**src/rtl/syn_fifo_ctrl_pkg.sv**
```systemverilog
// Shared types and helpers for the syn_fifo write-side controller.
package syn_fifo_ctrl_pkg;

  typedef enum logic [2:0] {
    S_REL,
    S_RUN,
    S_DRAIN,
    S_PRST,
    S_LOAD,
    S_XREL
  } ctrl_state_e;

  localparam int unsigned X_MIN = 1;

  // X must leave room on both sides of the midpoint: X_MIN..entries/2-1.
  function automatic logic x_legal(input int unsigned x, input int unsigned entries);
    return (x >= X_MIN) && (x <= (entries / 2) - 1);
  endfunction

endpackage

```
**src/rtl/rr_arbiter.sv**
```systemverilog
// Combinational round-robin arbiter: first eligible index at or after the pointer.
module rr_arbiter #(
  parameter int unsigned NREQ  = 4,
  parameter int unsigned PTR_W = $clog2(NREQ)
) (
  input  logic [NREQ-1:0]  i_eligible,
  input  logic [PTR_W-1:0] i_ptr,
  output logic [NREQ-1:0]  o_grant,
  output logic [PTR_W-1:0] o_ptr_nxt
);

  int unsigned w_idx;
  logic        w_found;

  // Scan from the pointer with wrap; next pointer is one past the winner.
  always_comb begin
    o_grant   = '0;
    o_ptr_nxt = i_ptr;
    w_found   = 1'b0;
    w_idx     = 0;
    for (int unsigned i = 0; i < NREQ; i++) begin
      w_idx = (32'(i_ptr) + i) % NREQ;
      if (!w_found && i_eligible[PTR_W'(w_idx)]) begin
        w_found                 = 1'b1;
        o_grant[PTR_W'(w_idx)]  = 1'b1;
        o_ptr_nxt               = PTR_W'((w_idx + 1) % NREQ);
      end
    end
  end

endmodule

```
**src/rtl/syn_fifo_wr_ctrl.sv**
```systemverilog
// Write-side controller for one syn_fifo: round-robin write arbitration,
// almost-full throttling to requester 0, and X (AF/AE offset) programming.
module syn_fifo_wr_ctrl
  import syn_fifo_ctrl_pkg::*;
#(
  parameter int unsigned NREQ         = 4,
  parameter int unsigned DATA_WIDTH   = 8,
  parameter int unsigned FIFO_ENTRIES = 16,
  parameter int unsigned LOAD_CYCLES  = 2,
  parameter int unsigned X_DEFAULT    = 4
) (
  input  logic                       sys_clk,
  input  logic                       sys_rst,
  input  logic [NREQ-1:0]            req_valid,
  input  logic [NREQ*DATA_WIDTH-1:0] req_data,
  output logic [NREQ-1:0]            req_ready,
  input  logic                       cfg_valid,
  input  logic [DATA_WIDTH-1:0]      cfg_x,
  input  logic                       cfg_use_default,
  output logic                       cfg_ready,
  output logic                       cfg_err,
  input  logic                       fifo_full,
  input  logic                       fifo_af,
  input  logic                       fifo_empty,
  output logic                       fifo_rst_n,
  output logic                       fifo_daf,
  output logic                       fifo_wr_en,
  output logic [DATA_WIDTH-1:0]      fifo_data,
  output logic [DATA_WIDTH-1:0]      x_cur,
  output logic                       busy
);

  localparam int unsigned PTR_W = $clog2(NREQ);
  localparam int unsigned CNT_W = $clog2(LOAD_CYCLES + 1);

  ctrl_state_e           r_state;
  logic [PTR_W-1:0]      r_ptr;
  logic [CNT_W-1:0]      r_cnt;
  logic [DATA_WIDTH-1:0] r_x_tgt;
  logic                  r_tgt_dflt;
  logic [DATA_WIDTH-1:0] r_x_cur;
  logic                  r_cfg_err;

  logic [NREQ-1:0]       w_elig;
  logic [NREQ-1:0]       w_grant;
  logic [PTR_W-1:0]      w_ptr_nxt;
  logic [DATA_WIDTH-1:0] w_gnt_data;
  logic                  w_cfg_ok;

  assign w_cfg_ok = cfg_use_default || x_legal(32'(cfg_x), FIFO_ENTRIES);
  assign x_cur    = r_x_cur;
  assign cfg_err  = r_cfg_err;

  // Eligibility: AF narrows to requester 0, full or a pending cfg blocks all.
  always_comb begin
    w_elig = req_valid;
    if (fifo_af) begin
      w_elig = req_valid & NREQ'(1);
    end
    if (fifo_full || cfg_valid || (r_state != S_RUN)) begin
      w_elig = '0;
    end
  end

  rr_arbiter #(
    .NREQ  (NREQ),
    .PTR_W (PTR_W)
  ) u_arb (
    .i_eligible (w_elig),
    .i_ptr      (r_ptr),
    .o_grant    (w_grant),
    .o_ptr_nxt  (w_ptr_nxt)
  );

  // Select the granted requester's data slice.
  always_comb begin
    w_gnt_data = '0;
    for (int unsigned i = 0; i < NREQ; i++) begin
      if (w_grant[i]) begin
        w_gnt_data = w_gnt_data | req_data[i*DATA_WIDTH +: DATA_WIDTH];
      end
    end
  end

  // Controller state, RR pointer, programming target and x_cur.
  always_ff @(posedge sys_clk) begin
    if (!sys_rst) begin
      r_state    <= S_REL;
      r_ptr      <= '0;
      r_cnt      <= '0;
      r_x_tgt    <= '0;
      r_tgt_dflt <= 1'b1;
      r_x_cur    <= DATA_WIDTH'(X_DEFAULT);
      r_cfg_err  <= 1'b0;
    end else begin
      r_cfg_err <= 1'b0;
      case (r_state)
        S_REL: r_state <= S_RUN;
        S_RUN: begin
          if (cfg_valid) begin
            if (w_cfg_ok) begin
              r_x_tgt    <= cfg_use_default ? DATA_WIDTH'(X_DEFAULT) : cfg_x;
              r_tgt_dflt <= cfg_use_default;
              r_state    <= S_DRAIN;
            end else begin
              r_cfg_err <= 1'b1;
            end
          end else if (|w_grant) begin
            r_ptr <= w_ptr_nxt;
          end
        end
        S_DRAIN: begin
          if (fifo_empty) begin
            r_state <= S_PRST;
          end
        end
        S_PRST: begin
          r_cnt   <= CNT_W'(LOAD_CYCLES - 1);
          r_state <= S_LOAD;
        end
        S_LOAD: begin
          if (r_cnt == '0) begin
            r_state <= S_XREL;
          end else begin
            r_cnt <= r_cnt - CNT_W'(1);
          end
        end
        S_XREL: begin
          r_x_cur <= r_x_tgt;
          r_state <= S_RUN;
        end
        default: r_state <= S_REL;
      endcase
    end
  end

  // Per-state FIFO pin drive; grants are combinational only in S_RUN.
  always_comb begin
    fifo_rst_n = 1'b1;
    fifo_daf   = 1'b1;
    fifo_wr_en = 1'b0;
    fifo_data  = '0;
    req_ready  = '0;
    cfg_ready  = 1'b0;
    busy       = 1'b1;
    case (r_state)
      S_REL: fifo_rst_n = 1'b0;
      S_RUN: begin
        busy       = 1'b0;
        cfg_ready  = 1'b1;
        req_ready  = w_grant;
        fifo_wr_en = |w_grant;
        fifo_data  = w_gnt_data;
      end
      S_PRST: begin
        fifo_rst_n = 1'b0;
        fifo_data  = r_x_tgt;
      end
      S_LOAD: begin
        fifo_rst_n = 1'b0;
        fifo_daf   = r_tgt_dflt;
        fifo_data  = r_x_tgt;
      end
      S_XREL: begin
        fifo_daf  = r_tgt_dflt;
        fifo_data = r_x_tgt;
      end
      default: ;
    endcase
  end

endmodule

```
**config.mk**
```make
export PLATFORM = asap7
export DESIGN_NAME = syn_fifo_wr_ctrl
export DESIGN_NICKNAME = d
export VERILOG_FILES = /design/src/rtl/syn_fifo_ctrl_pkg.sv /design/src/rtl/rr_arbiter.sv /design/src/rtl/syn_fifo_wr_ctrl.sv
export SDC_FILE = /design/constraint.sdc
export NUM_CORES = 1
export LEC_CHECK = 0
export BUFFER_PORTS_ARGS = -buffer_cell BUFx2_ASAP7_75t_R
export CORE_ASPECT_RATIO = 0.5
export CORE_UTILIZATION = 50
export CORNER = TC
export CTS_CLUSTER_DIAMETER = 15
export DETAILED_ROUTE_END_ITERATION = 8
export PLACE_DENSITY = 0.8
export SYNTH_ARGS = -nofsm -noshare
export SYNTH_HDL_FRONTEND = slang
export SYNTH_SLANG_ARGS = --single-unit
```
**constraint.sdc**
```tcl
# times in ps, capacitances in fF
create_clock -name sys_clk -period 410 [get_ports sys_clk]
set_input_delay 61.5 -clock sys_clk [delete_from_list [all_inputs] [get_ports sys_clk]]
set_output_delay 61.5 -clock sys_clk [all_outputs]
set_load 10 [all_outputs]
```
Word-level counts from Yosys, hierarchy flattened
Index checks and enable logic that the tools add are counted.
{"block": "classes", "addsub": 7, "magnitude_cmp": 10, "eq_ne": 11, "muxes": 49, "bitwise": 7, "n_reduce_logical": 28}
{"op": "2-to-1 mux 8 bit", "n": 5}
{"op": "2-to-1 mux 4 bit", "n": 7}
{"op": "OR 8 bit", "n": 3}
{"op": "2-to-1 mux 1 bit", "n": 17}
{"op": "one-hot mux 8 bit (2 select lines)", "n": 1}
{"op": "one-hot mux 3 bit (5 select lines)", "n": 1}
{"op": "less-than comparator 2 x 3 -> 1 bit (second input constant)", "n": 4}
{"op": "2-to-1 mux 3 bit", "n": 4}
{"op": "OR 4 bit", "n": 3}
{"op": "2-to-1 mux 2 bit", "n": 5}
{"op": "inequality test 2 bit (second input constant)", "n": 5}
{"op": "adder 2 x 1 -> 2 bit (second input constant)", "n": 4}
{"op": "binary-select mux 1 bit (select 2 bit)", "n": 4}
{"op": "demux 1 bit (select 2 bit)", "n": 4}
{"op": ">= comparator 2 x 1 -> 1 bit (second input constant)", "n": 4}
{"op": ">= comparator 8 x 1 -> 1 bit (second input constant)", "n": 1}
{"op": "less-or-equal comparator 8 x 3 -> 1 bit (second input constant)", "n": 1}
{"op": "logical AND 1 bit", "n": 8}
{"op": "AND reduction 4 bit", "n": 2}
{"op": "equality test 3 x 2 -> 1 bit (second input constant)", "n": 2}
{"op": "equality test 3 bit (second input constant)", "n": 2}
{"op": "AND reduction 3 bit", "n": 2}
{"op": "OR reduction 3 bit", "n": 2}
{"op": "adder 2 bit (second input constant)", "n": 2}
{"op": "14 further kinds", "n": 19}
{"block": "totals", "ff_bits": 25, "inputBits": 51, "out_inout_bits": 26}

Depth between registers and ports, before layout
Gate-level depths: netlist (run 1).
{"block": "logic_depth", "depth_word": 23, "depth_mapped": 9, "mapped_depth_nobuf": 8}

Hierarchy
Synthesis (run 1) repeated with hierarchy kept, for this count alone.
{"block": "hier_totals", "hier_cells": 209, "hier_area_um2": 25.253}
{"mod": "syn_fifo_wr_ctrl", "n_inst": 1, "cells_per_inst": 175, "area_per_inst_um2": 21.506}
{"mod": "rr_arbiter", "n_inst": 1, "cells_per_inst": 34, "area_per_inst_um2": 3.747}

Least setup slack after synthesis (run 1)
No wires, ideal clock.
{"block": "synth_path", "kind": "flip-flop to output port", "startpoint": "reg r_ptr[0]", "endpoint": "out fifo_data[0]", "arrival_time_ps": 400.9, "required_ps": 348.5, "path_slack_ps": -52.4, "stages_incl_launch_ff": 10, "n_path_buf": 1, "path_cell_list": "DFFHQNx1 > BUFx12f > AND2x4 > AO31x2 > AND3x4 > OR5x1 > OA211x2 > AOI21x1 > AO222x2 > AO221x2"}
{"block": "synth_via", "elab_chain_len": 20, "word_cells_on_any_way": 55}
{"element": "from (decl)", "line_no": "syn_fifo_wr_ctrl.sv:37", "text": "logic [PTR_W-1:0] r_ptr;"}
{"element": "from (signal assigned)", "line_no": "syn_fifo_wr_ctrl.sv:109", "text": "r_ptr <= w_ptr_nxt;"}
{"element": "parallel branches: the longest is 11 deep, another holds less-than comparator 2 x 3 -> 1 bit"}
{"element": "2-to-1 mux 4 bit *", "line_no": "rr_arbiter.sv:23", "text": "if (!w_found && i_eligible[PTR_W'(w_idx)]) begin"}
{"element": "2-to-1 mux 8 bit", "line_no": "syn_fifo_wr_ctrl.sv:79", "text": "if (w_grant[i]) begin"}
{"element": "OR 8 bit", "line_no": "syn_fifo_wr_ctrl.sv:80", "text": "w_gnt_data = w_gnt_data | req_data[i*DATA_WIDTH +: DATA_WIDTH];"}
{"element": "2-to-1 mux 8 bit", "line_no": "syn_fifo_wr_ctrl.sv:79"}
{"element": "OR 8 bit", "line_no": "syn_fifo_wr_ctrl.sv:80"}
{"element": "2-to-1 mux 8 bit", "line_no": "syn_fifo_wr_ctrl.sv:79"}
{"element": "OR 8 bit", "line_no": "syn_fifo_wr_ctrl.sv:80"}
{"element": "2-to-1 mux 8 bit *", "line_no": "syn_fifo_wr_ctrl.sv:79"}
{"element": "one-hot mux 8 bit (2 select lines) *", "line_no": "syn_fifo_wr_ctrl.sv:146", "text": "case (r_state)"}
{"element": "to (decl)", "line_no": "syn_fifo_wr_ctrl.sv:28", "text": "output logic [DATA_WIDTH-1:0] fifo_data,"}
Mark *: on every way between the ends. The select of a mux whose other input is x is not followed.

Final worst setup path (run 1)
{"block": "layout_path", "startpoint": "reg r_ptr[0]", "endpoint": "out fifo_data[4]"}
Same word-level chain as after synthesis.

==> impl_metrics.yaml, run 1 <==
yosys:
  avgSynthCellArea_um2: 0.124
  synth_cell_type_count: 42
  synth_nets: 267
  yosys_register_bits: 25
  yosys_warnings: 1
  syn_inst: 216
  yosysSeqAreaShare: 0.271
  syn_area_um2: 26.9
clocking:
  clk_pin_slew_ps: 47
  cts_buffers: 3
  clockBufferDepth: 2
  htree_levels: 1
  clock_latency_ps: 52
  cts_tree: "done"
  clkSinkCount: 25
  cts-root-buf: "BUFx2"
place:
  hpwl_um: 529
  globalplace.congestion: 0.525
  port-buffer-count: 76
  dpl_cell_area_um2: 34.9
  placed_cells: 346
sta:
  timing.final.ws_setup_ps: -83.0
  slew_violations: 0
  setup_viol: 12
  rsz0062_at_grt: "true"
  tightest_slew_ps: 137
  finalCriticalPeriod_ps: 493
  hold_viol_final: 0
  relSlewSlack: 0.572
  period_share: 1.20
  skew_ps: 5.62
  max_freq_ghz: 2.03
floorplanning:
  coreArea_um2: 50.1
  die_height_um: 7.18
  ios: 77
  initial_utilization: 0.536
  fp.dieArea_um2: 88.8
  die_w_um: 12.4
  rows: 18
hold_path:
  min_delay_path_depth: 3
  hold_end: "r_x_tgt[1]$_SDFFE_PN0P_"
  hp-start: "cfg_x[1]"
  hp-class: "primary input to flip-flop"
detailed_routing:
  drtAntennaViolNets: 0
  initialDrtViolationCount: 80
  first_pass_iters: 4
  vias: 2535
  wl_um: 689
  drc_errors: 0
  via_per_inst: 7.02
  wl_per_cell_um: 1.91
cells_and_area:
  drive_gt1_frac: 0.563
  final_cells: 361
  fin_nets: 377
  area_delta_synth_final_pct: 39.7
  final_area_um2: 37.5
  diodes: 0
pwr:
  ir_drop_mv: 3.09
  power.density_nw_per_um2: 7120
  comb_power_share: 0.495
  p_sw_frac: 0.372
  pwr-share-seq: 0.297
  clkPwrFrac: 0.208
  p_switching_mw: 0.0995
  p_int_mw: 0.168
  leakage_nw: 41.2
status:
  violations: "setup timing"
  outcome: "complete, but fails checks"
worst_setup_path:
  critPathKind: "flip-flop to primary output"
  rr_worst_depth: 11
  rrSetupSlack_ps: 87
  r2r-end: "r_ptr[1]$_SDFFE_PN0P_"
  end_kind: "primary output"
  start_kind: "flip-flop"
  cp_common_cell: "BUFx6f"
  critPathMaxFanout: 8
  worstPathCellList: "BUFx6f, AND2x2, AO32x1, AO21x1, AO211x2, OR4x1, BUFx3, AOI21x1, AO22x1, OR3x2, BUFx6f"
  critPathMaxStageDelay_ps: 63
  cp_data_arrival_time_ps: 431
  r2r_start: "r_ptr[0]$_SDFFE_PN0P_"
  worst_ep_required_time_ps: 349
  cp_slowest_cell: "DFFHQNx1"
  cp-startpoint: "r_ptr[0]$_SDFFE_PN0P_"
global_routing:
  grt_usage: 0.0951
  overflow: 0
  grt_start_max_net_pins: 26
  grt_pass1_wl_mm: 1.09
  grt_pass1_vias: 2570
flow_run:
  maxCapViolCount: 0
==> sequential cells by signal (all words and copies together), names as in the netlist <==
name,count
r_x_tgt,8
r_ptr,2
r_cnt,2
cfg_err,1
x_cur,8
r_tgt_dflt,1
r_state,3
==> per-layer routing <==
layer	global-route usage	vias to the layer above	routed length, µm
M1	-	1000	-
M2	0.187	1260	220
M3	0.198	197	327
M4	0.0244	78	67
M5	0.0561	0	73
M6	0	0	0
M7	0	-	0
==> kinds of logic after synthesis <==
| kind of cell | Yosys count | synth area share |
|---|---|---|
| AND/OR/NAND/NOR | 83 | 0.315 |
| AO/OA/AOI/OAI | 61 | 0.289 |
| buffers and inverters | 43 | 0.100 |
| flip-flops | 25 | 0.271 |
| XOR/XNOR | 4 | 0.0244 |
==> final cells by class <==
class                      count  area (µm²)
multi-input combinational    151        17.2
fill                         233        12.6
timing repair buffer         113        9.83
sequential                    25        7.29
inverter                      32        1.46
tap                           36        1.05
clock buffer                   4       0.656
==> power groups by stage <==
stage / Combinational [mW] / Sequential, mW / Clock (mW)
floorplan: 0.0885 / 0.0822 / 0
global placement: 0.117 / 0.0826 / 0
detailed placement: 0.118 / 0.0827 / 0
CTS: 0.132 / 0.0793 / 0.0558
global route: 0.136 / 0.0795 / 0.0582
finish: 0.132 / 0.0793 / 0.0557
==> worst max-delay path: cells and delay by family (launching register included) <==
kind	cells	cell delay [ps]
compound gates	5	149
buf+inv	3	74
flops	1	63
simple gates	3	90
==> how the worst max path moves through the flow <==
stage / slack [ps] / cells past startpoint / to
6_report: -83 / 11 / fifo_data[4]
5_1_grt: -93 / 12 / fifo_data[4]
4_1_cts: -79 / 10 / fifo_data[5]
3_5_place_dp: -33 / 10 / fifo_data[5]
3_3_place_gp: -29 / 10 / fifo_data[7]
2_1_floorplan: -52 / 9 / fifo_data[0]
==> metrics by stage <==
| stage | utilization | total power, mW | setup TNS (ps) | setup WS [ps] | hold WS (ps) |
|---|---|---|---|---|---|
| global placement | 0.697 | 0.199 | -191 | -29.0 | 63.4 |
| floorplan | - | 0.171 | -381 | -52.0 | 61.5 |
| global route | 0.749 | 0.274 | -944 | -93.3 | 37.8 |
| CTS | 0.749 | 0.267 | -792 | -79.3 | 38.6 |
| detailed placement | 0.697 | 0.200 | -227 | -33.4 | 65.8 |
| finish | 0.749 | 0.267 | -815 | -83.0 | 39.8 |
==> cell usage after synthesis (all sizes together) <==
| cell | n | area share |
|---|---|---|
| AOI211 | 1 | 0.0065 |
| OAI22 | 1 | 0.0054 |
| OA21 | 8 | 0.030 |
| AO21 | 10 | 0.033 |
| OR3 | 7 | 0.024 |
| INV | 32 | 0.054 |
| NOR3 | 1 | 0.0060 |
| NOR2 | 7 | 0.025 |
| OAI21 | 2 | 0.0087 |
| BUF | 11 | 0.046 |
| AND4 | 3 | 0.012 |
| OR5 | 6 | 0.026 |
| AO221 | 5 | 0.030 |
| OA211 | 11 | 0.048 |
| AO211 | 1 | 0.0087 |
| AO22 | 6 | 0.029 |
| AND2 | 13 | 0.047 |
| AND3 | 20 | 0.082 |
| AO32 | 1 | 0.0043 |
| AOI21 | 8 | 0.035 |
| NAND3 | 1 | 0.0060 |
| AND5 | 1 | 0.0043 |
| XOR2 | 1 | 0.0060 |
| AO222 | 5 | 0.033 |
| XNOR2 | 3 | 0.018 |
| OR4 | 4 | 0.015 |
| NAND2 | 18 | 0.061 |
| DFFHQN | 25 | 0.27 |
| OR2 | 2 | 0.0065 |
| AO31 | 2 | 0.017 |
==> placed cells by master, fill, tap and decap left out, drive strengths merged, types with 2 or more instances in the layout <==
master / count
AOI21: 11
AO22: 6
AND4: 3
AND2: 13
AO31: 2
NAND2: 18
OR2: 2
OR5: 6
OA21: 8
AO221: 5
AO222: 5
OR4: 4
AO21: 10
OAI21: 2
OA211: 11
NOR2: 7
OR3: 7
AND3: 20
INV: 32
DFFHQN: 25
BUF: 117
XNOR2: 3
==> timing repair <==
action                     CTS  global route
setup endpoints to repair   12            12
gates resized for setup     37             0
gates cloned                 3             0
pin swaps                   13            14
hold buffers                 0             0
setup buffers                8             0
No activity file was read; power rests on OpenSTA's default activity.
==> inputs of run 2 (changes only) <==
--- a/config.mk
+++ b/config.mk
@@ -11,7 +11,9 @@
 export CORNER = TC
 export CTS_CLUSTER_DIAMETER = 15
 export DETAILED_ROUTE_END_ITERATION = 8
+export GPL_ROUTABILITY_DRIVEN = 0
 export PLACE_DENSITY = 0.8
 export SYNTH_ARGS = -nofsm -noshare
 export SYNTH_HDL_FRONTEND = slang
 export SYNTH_SLANG_ARGS = --single-unit
+export TNS_END_PERCENT = 50
==> run 2 against run 1 <==
- the run still ends with setup timing unresolved
- largest cell class unchanged
- highest routed layer unchanged
- register-to-register slack improved by 7 ps
- worst hold slack improved by 1.4 ps
- power decreased by 0.27%
- sequential cell count unchanged
- non-clock buffer count decreased by 4
- global-route usage decreased by 0.38 points
- clock skew decreased by 0.66 ps
==> impl_metrics.yaml, run 2 (synthesis gave the netlist of run 1 again) <==
global_routing:
  grt_pass1_wl_mm: 1.06
  overflow: 0
  grt_start_max_net_pins: 26
  grt_pass1_vias: 2434
  grt_usage: 0.0913
detailed_routing:
  vias: 2517
  via_per_inst: 7.05
  initialDrtViolationCount: 51
  drtAntennaViolNets: 0
  first_pass_iters: 4
  drc_errors: 0
  wl_per_cell_um: 1.91
  wl_um: 682
cells_and_area:
  area_delta_synth_final_pct: 39.1
  drive_gt1_frac: 0.558
  fin_nets: 373
  diodes: 0
  layout_commonest_cell: "BUFx2"
  mostFrequentLayoutCells: "BUFx2, BUFx3, INVx1, DFFHQNx1, NAND2x1"
  fillers: 269
  final_cells: 357
place:
  placed_cells: 343
  port-buffer-count: 76
  hpwl_um: 530
pwr:
  ir_drop_mv: 2.76
  power.density_nw_per_um2: 7130
  leakage_nw: 40.7
  p_switching_mw: 0.0995
  pwr-share-seq: 0.298
  p_int_mw: 0.167
  power_mw: 0.267
  p_sw_frac: 0.373
  comb_power_share: 0.494
  clkPwrFrac: 0.208
floorplanning:
  die_w_um: 12.4
  ios: 77
  fp.dieArea_um2: 88.8
  rows: 18
  coreArea_um2: 50.1
  initial_utilization: 0.536
  die_height_um: 7.18
clocking:
  cts_tree: "done"
  clockBufferDepth: 2
  clkSinkCount: 25
  htree_levels: 1
  cts_buffers: 3
  cts-root-buf: "BUFx2"
  clk_pin_slew_ps: 46
  hold_buffers: 0
  clock_latency_ps: 52
status:
  outcome: "complete, but fails checks"
  violations: "setup timing"
sta:
  max_freq_ghz: 2.03
  setup_viol: 12
  skew_ps: 4.96
  timing.final.ws_setup_ps: -82.4
  tns_ps: -750
  period_share: 1.20
  hold_viol_final: 0
  slew_violations: 0
  rsz0062_at_grt: "true"
  tightest_slew_ps: 136
  relSlewSlack: 0.574
  finalCriticalPeriod_ps: 492
worst_setup_path:
  critPathMaxFanout: 8
  critPathMaxStageDelay_ps: 68
  end_kind: "primary output"
  cp_common_cell: "BUFx6f"
  critPathKind: "flip-flop to primary output"
  cp.buffers_inverters: 2
  worstPathCellList: "BUFx6f, AND2x4, AO32x1, AO21x1, AO211x2, OR4x1, AOI21x1, AO222x2, AO221x2, BUFx6f"
  worst_ep_required_time_ps: 349
  cp_top_family: "compound AO/OA/AOI/OAI gates"
  cp_data_arrival_time_ps: 431
  cp_slowest_cell: "DFFHQNx1"
  start_kind: "flip-flop"
hold_path:
  hp-class: "primary input to flip-flop"
flow_run:
  maxCapViolCount: 0
## run 2: cell count changes in the layout (fill, tap and decap cells not counted), sizes merged
cell  previous run  this run
BUF            117       113
## run 2: area by class of cell
type                            instances  area, µm²  area share
Sequential cell                        25       7.29       0.195
Clock buffer                            4      0.656      0.0176
Multi-Input combinational cell        151       17.5       0.469
Inverter                               32       1.46      0.0390
Tap cell                               36       1.05      0.0281
Timing Repair Buffer                  109       9.39       0.251
## run 2: final timing paths
kind	start	to	slack, ps	depth (start not counted)
worst min-delay path	cfg_x[1]	r_x_tgt[1]$_SDFFE_PN0P_	41	3
worst min register to register	r_x_tgt[2]$_SDFFE_PN0P_	x_cur[2]$_SDFFE_PN1P_	63	2
worst max-delay path	r_ptr[0]$_SDFFE_PN0P_	fifo_data[7]	-82	10
worst max register to register	r_ptr[0]$_SDFFE_PN0P_	r_ptr[1]$_SDFFE_PN0P_	94	11
## run 2: routing by layer
metal  up-vias  track usage  wire length [µm]
M2        1300        0.179               221
M1         993            -                 -
M5           0       0.0581                69
M3         157        0.188               333
M7           -            0                 0
M6           0            0                 0
M4          67       0.0226                57
## run 2: repair_timing
item                       CTS  global route
setup endpoints to repair   12            12
pin swaps                   12             4
gates resized for setup     34             5
setup buffers                5             1
cloned                       3             1
hold endpoints to repair     0             0
## run 2: tightest hold or removal path, stage by stage
cell and delay [ps]:
BUFx2 16, AND3x1 15, OA21x2 22
## run 2: through the flow
step / worst slack, ps / instance area (µm²) / hold WS (ps) / utilization
4_1_cts: -77.0 / 36.9 / 39.8 / 0.736
3_3_place_gp: -33.4 / 34.6 / 63.6 / 0.689
5_1_grt: -91.8 / 37.4 / 39.6 / 0.745
2_1_floorplan: -52.4 / 26.9 / 61.5 / -
3_5_place_dp: -36.5 / 34.6 / 65.7 / 0.689
6_report: -82.4 / 37.4 / 41.2 / 0.745
## run 2: power groups by stage
stage,Clock [mW],Sequential [mW],Combinational (mW)
after floorplan,0,0.0822,0.0886
after global placement,0,0.0829,0.115
after detailed placement,0,0.0830,0.116
after CTS,0.0560,0.0794,0.129
after global routing,0.0572,0.0796,0.135
final,0.0554,0.0794,0.132
==> inputs of run 3 (changes only) <==
--- a/config.mk
+++ b/config.mk
@@ -5,6 +5,7 @@
 export SDC_FILE = /design/constraint.sdc
 export NUM_CORES = 1
 export LEC_CHECK = 0
+export ABC_AREA = 1
 export BUFFER_PORTS_ARGS = -buffer_cell BUFx2_ASAP7_75t_R
 export CORE_ASPECT_RATIO = 0.5
 export CORE_UTILIZATION = 50
@@ -12,7 +13,7 @@
 export CTS_CLUSTER_DIAMETER = 15
 export DETAILED_ROUTE_END_ITERATION = 8
 export GPL_ROUTABILITY_DRIVEN = 0
-export PLACE_DENSITY = 0.8
+export PLACE_DENSITY = 0.78
 export SYNTH_ARGS = -nofsm -noshare
 export SYNTH_HDL_FRONTEND = slang
 export SYNTH_SLANG_ARGS = --single-unit
==> run 3 against run 2 <==
- the flow still finishes with violations (setup timing)
- via count up 8.8%
- cell count increased by 20%
- synthesized area up 18%
- worst hold slack worse by 12 ps
- power increased to 3.0 times the previous value
- critical path depth rose by 4
- largest cell class unchanged
- largest power group unchanged
==> impl_metrics.yaml, run 3 <==
global_routing:
  grt_pass1_vias: 2737
  overflow: 0
  grt_pass1_wl_mm: 1.18
  grt_usage: 0.0884
  grt_start_max_net_pins: 23
floorplanning:
  fp.dieArea_um2: 101
  initial_utilization: 0.524
  die_w_um: 13.3
  ios: 77
  coreArea_um2: 60.4
  rows: 20
  die_height_um: 7.63
cells_and_area:
  fin_util: 0.737
  area_delta_synth_final_pct: 40.6
  drive_gt1_frac: 0.472
  final_area_um2: 44.5
  diodes: 0
  layout_commonest_cell: "BUFx2"
  fin_nets: 442
  fillers: 283
  mostFrequentLayoutCells: "BUFx2, INVx1, AOI21x1, BUFx3, NOR2x1"
yosys:
  synth_common_cells: "INVx1, AOI21x1, NOR2x1"
  synth_nets: 328
  yosysSeqAreaShare: 0.230
  avgSynthCellArea_um2: 0.114
  ys.flop_type: "DFFHQNx1"
  synthSimpleGateAreaFrac: 0.372
  syn_area_um2: 31.7
  synth_comb_area_leader: "simple AND/OR/NAND/NOR gates"
  synth_compound_area_frac: 0.292
  yosys_warnings: 1
  yosys-top-cells-area: "DFFHQNx1, AOI21x1, NOR2x1"
  synthAdderAreaFrac: 0
  post-synth-top-count-cell: "INVx1"
  synth_top_area_share: 0.230
  synth-async-reset-ratio: 0
  syn_inst: 277
  synth_top_area_cell: "DFFHQNx1"
  yosys_register_bits: 25
  synth_xor_area_frac: 0
  synth_cell_type_count: 30
detailed_routing:
  first_pass_iters: 3
  wl_per_cell_um: 1.74
  wl_um: 750
  drtAntennaViolNets: 0
  vias: 2739
  drc_errors: 0
  initialDrtViolationCount: 27
  via_per_inst: 6.37
sta:
  finalCriticalPeriod_ps: 485
  period_share: 1.18
  rsz0062_at_grt: "true"
  setup_viol: 13
  holdWs_ps: 29.2
  relSlewSlack: 0.748
  hold_viol_final: 0
  skew_ps: 2.47
  timing.final.ws_setup_ps: -75.0
  max_freq_ghz: 2.06
  tightest_slew_ps: 80.8
  slew_violations: 0
pwr:
  power.density_nw_per_um2: 18100
  p_int_mw: 0.359
  ir_drop_mv: 12.6
  comb_power_share: 0.842
  power_mw: 0.805
  p_sw_frac: 0.554
  clkPwrFrac: 0.050
  pwr-share-seq: 0.108
  p_switching_mw: 0.447
  leakage_nw: 42.3
worst_setup_path:
  worst_ep_required_time_ps: 349
  rrSetupSlack_ps: 81
  r2r-end: "r_ptr[1]$_SDFFE_PN0P_"
  cp_data_arrival_time_ps: 424
  rr_worst_depth: 12
  end_kind: "primary output"
  r2r_start: "r_state[0]$_SDFFE_PN0P_"
  start_kind: "flip-flop"
  critPathMaxFanout: 8
  critPathKind: "flip-flop to primary output"
place:
  hpwl_um: 609
  dpl_cell_area_um2: 41.4
  port-buffer-count: 76
clocking:
  cts_tree: "done"
  clk_pin_slew_ps: 30
  cts_buffers: 3
  cts-root-buf: "BUFx4"
  hold_buffers: 0
  clkSinkCount: 25
  htree_levels: 1
  clockBufferDepth: 2
  clock_latency_ps: 55
hold_path:
  hp-class: "primary input to flip-flop"
  min_delay_path_depth: 3
  hold_end: "r_x_tgt[2]$_SDFFE_PN0P_"
  hp-start: "cfg_x[2]"
status:
  violations: "setup timing"
  outcome: "complete, but fails checks"
flow_run:
  maxCapViolCount: 0
## run 3: cell types whose count changed after synthesis, moves of 9 or more
cell	before	now
AOI21x1	8	34
INVx1	28	60
NOR2x1	6	31
OA21x2	8	17
OAI21x1	2	13
## run 3: cells by family (layout without fill, tap and decap cells)
| group | count (synthesis) | count (layout) |
|---|---|---|
| AOI/OAI and AO/OA | 82 | 82 |
| buffers and inverters | 69 | 182 |
| DFF | 25 | 25 |
| and+or+nand+nor | 101 | 101 |
## run 3: through the flow
step           setup WS, ps  setup TNS (ps)  std cells
6_report              -75.0            -776        430
5_1_grt               -88.6            -948        430
4_1_cts               -76.6            -792        422
3_5_place_dp          -42.4            -356        414
3_3_place_gp          -36.5            -288        414
2_1_floorplan         -78.6            -674        277
## run 3: cell type report
| cell class | count | area [µm²] | area share |
|---|---|---|---|
| clock buffer | 3 | 0.306 | 0.00688 |
| clock inverter | 1 | 0.117 | 0.00262 |
| inverter | 65 | 2.99 | 0.0671 |
| multi-input combinational | 183 | 22.6 | 0.509 |
| sequential | 25 | 7.29 | 0.164 |
| tap | 40 | 1.17 | 0.0262 |
| timing repair buffer | 113 | 10.0 | 0.225 |
## run 3: power by group through the flow
| stage | logic [mW] | registers (mW) | clock network (mW) |
|---|---|---|---|
| 3_3_place_gp | 0.582 | 0.0906 | 0 |
| 5_1_grt | 0.697 | 0.0876 | 0.0426 |
| 3_5_place_dp | 0.586 | 0.0907 | 0 |
| 4_1_cts | 0.649 | 0.0874 | 0.0404 |
| 6_report | 0.678 | 0.0873 | 0.0402 |
| 2_1_floorplan | 0.457 | 0.0895 | 0 |
## run 3: what timing repair did
item                                    CTS  global route
endpoints found under the hold margin     0             0
setup buffers                             4             8
resized for setup                        37             9
pin swaps                                34            24
endpoints found under the setup margin   13            13
## run 3: worst max path at each step
stage / from / end / slack, ps / depth (start not counted)
2_1_floorplan: r_state[0]$_SDFFE_PN0P_ / fifo_data[0] / -79 / 12
3_3_place_gp: cfg_valid / fifo_data[1] / -36 / 15
3_5_place_dp: cfg_valid / fifo_data[0] / -42 / 15
4_1_cts: r_state[0]$_SDFFE_PN0P_ / fifo_data[0] / -77 / 13
5_1_grt: r_state[0]$_SDFFE_PN0P_ / fifo_data[4] / -89 / 14
6_report: r_state[0]$_SDFFE_PN0P_ / fifo_data[2] / -75 / 14
## run 3: worst max-delay path: stages (launching register included)
cell      delay, ps
DFFHQNx1         68
INVx4            13
NAND3x2          17
NOR2x2           29
AOI21x1          25
OAI21x1          16
NAND2x2          19
NAND2x2          14
NOR2x2           34
NAND3x2          18
NAND2x2          27
BUFx3            27
NAND2x2          10
NAND3x2          18
BUFx6f           25
## run 3: metal layers
| layer | global-route usage | wire length [µm] | part of all wire |
|---|---|---|---|
| M4 | 0.0155 | 49 | 0.065 |
| M2 | 0.184 | 263 | 0.35 |
| M6 | 0 | 0 | 0 |
| M5 | 0.0532 | 64 | 0.085 |
| M3 | 0.181 | 373 | 0.50 |
| M7 | 0 | 0 | 0 |
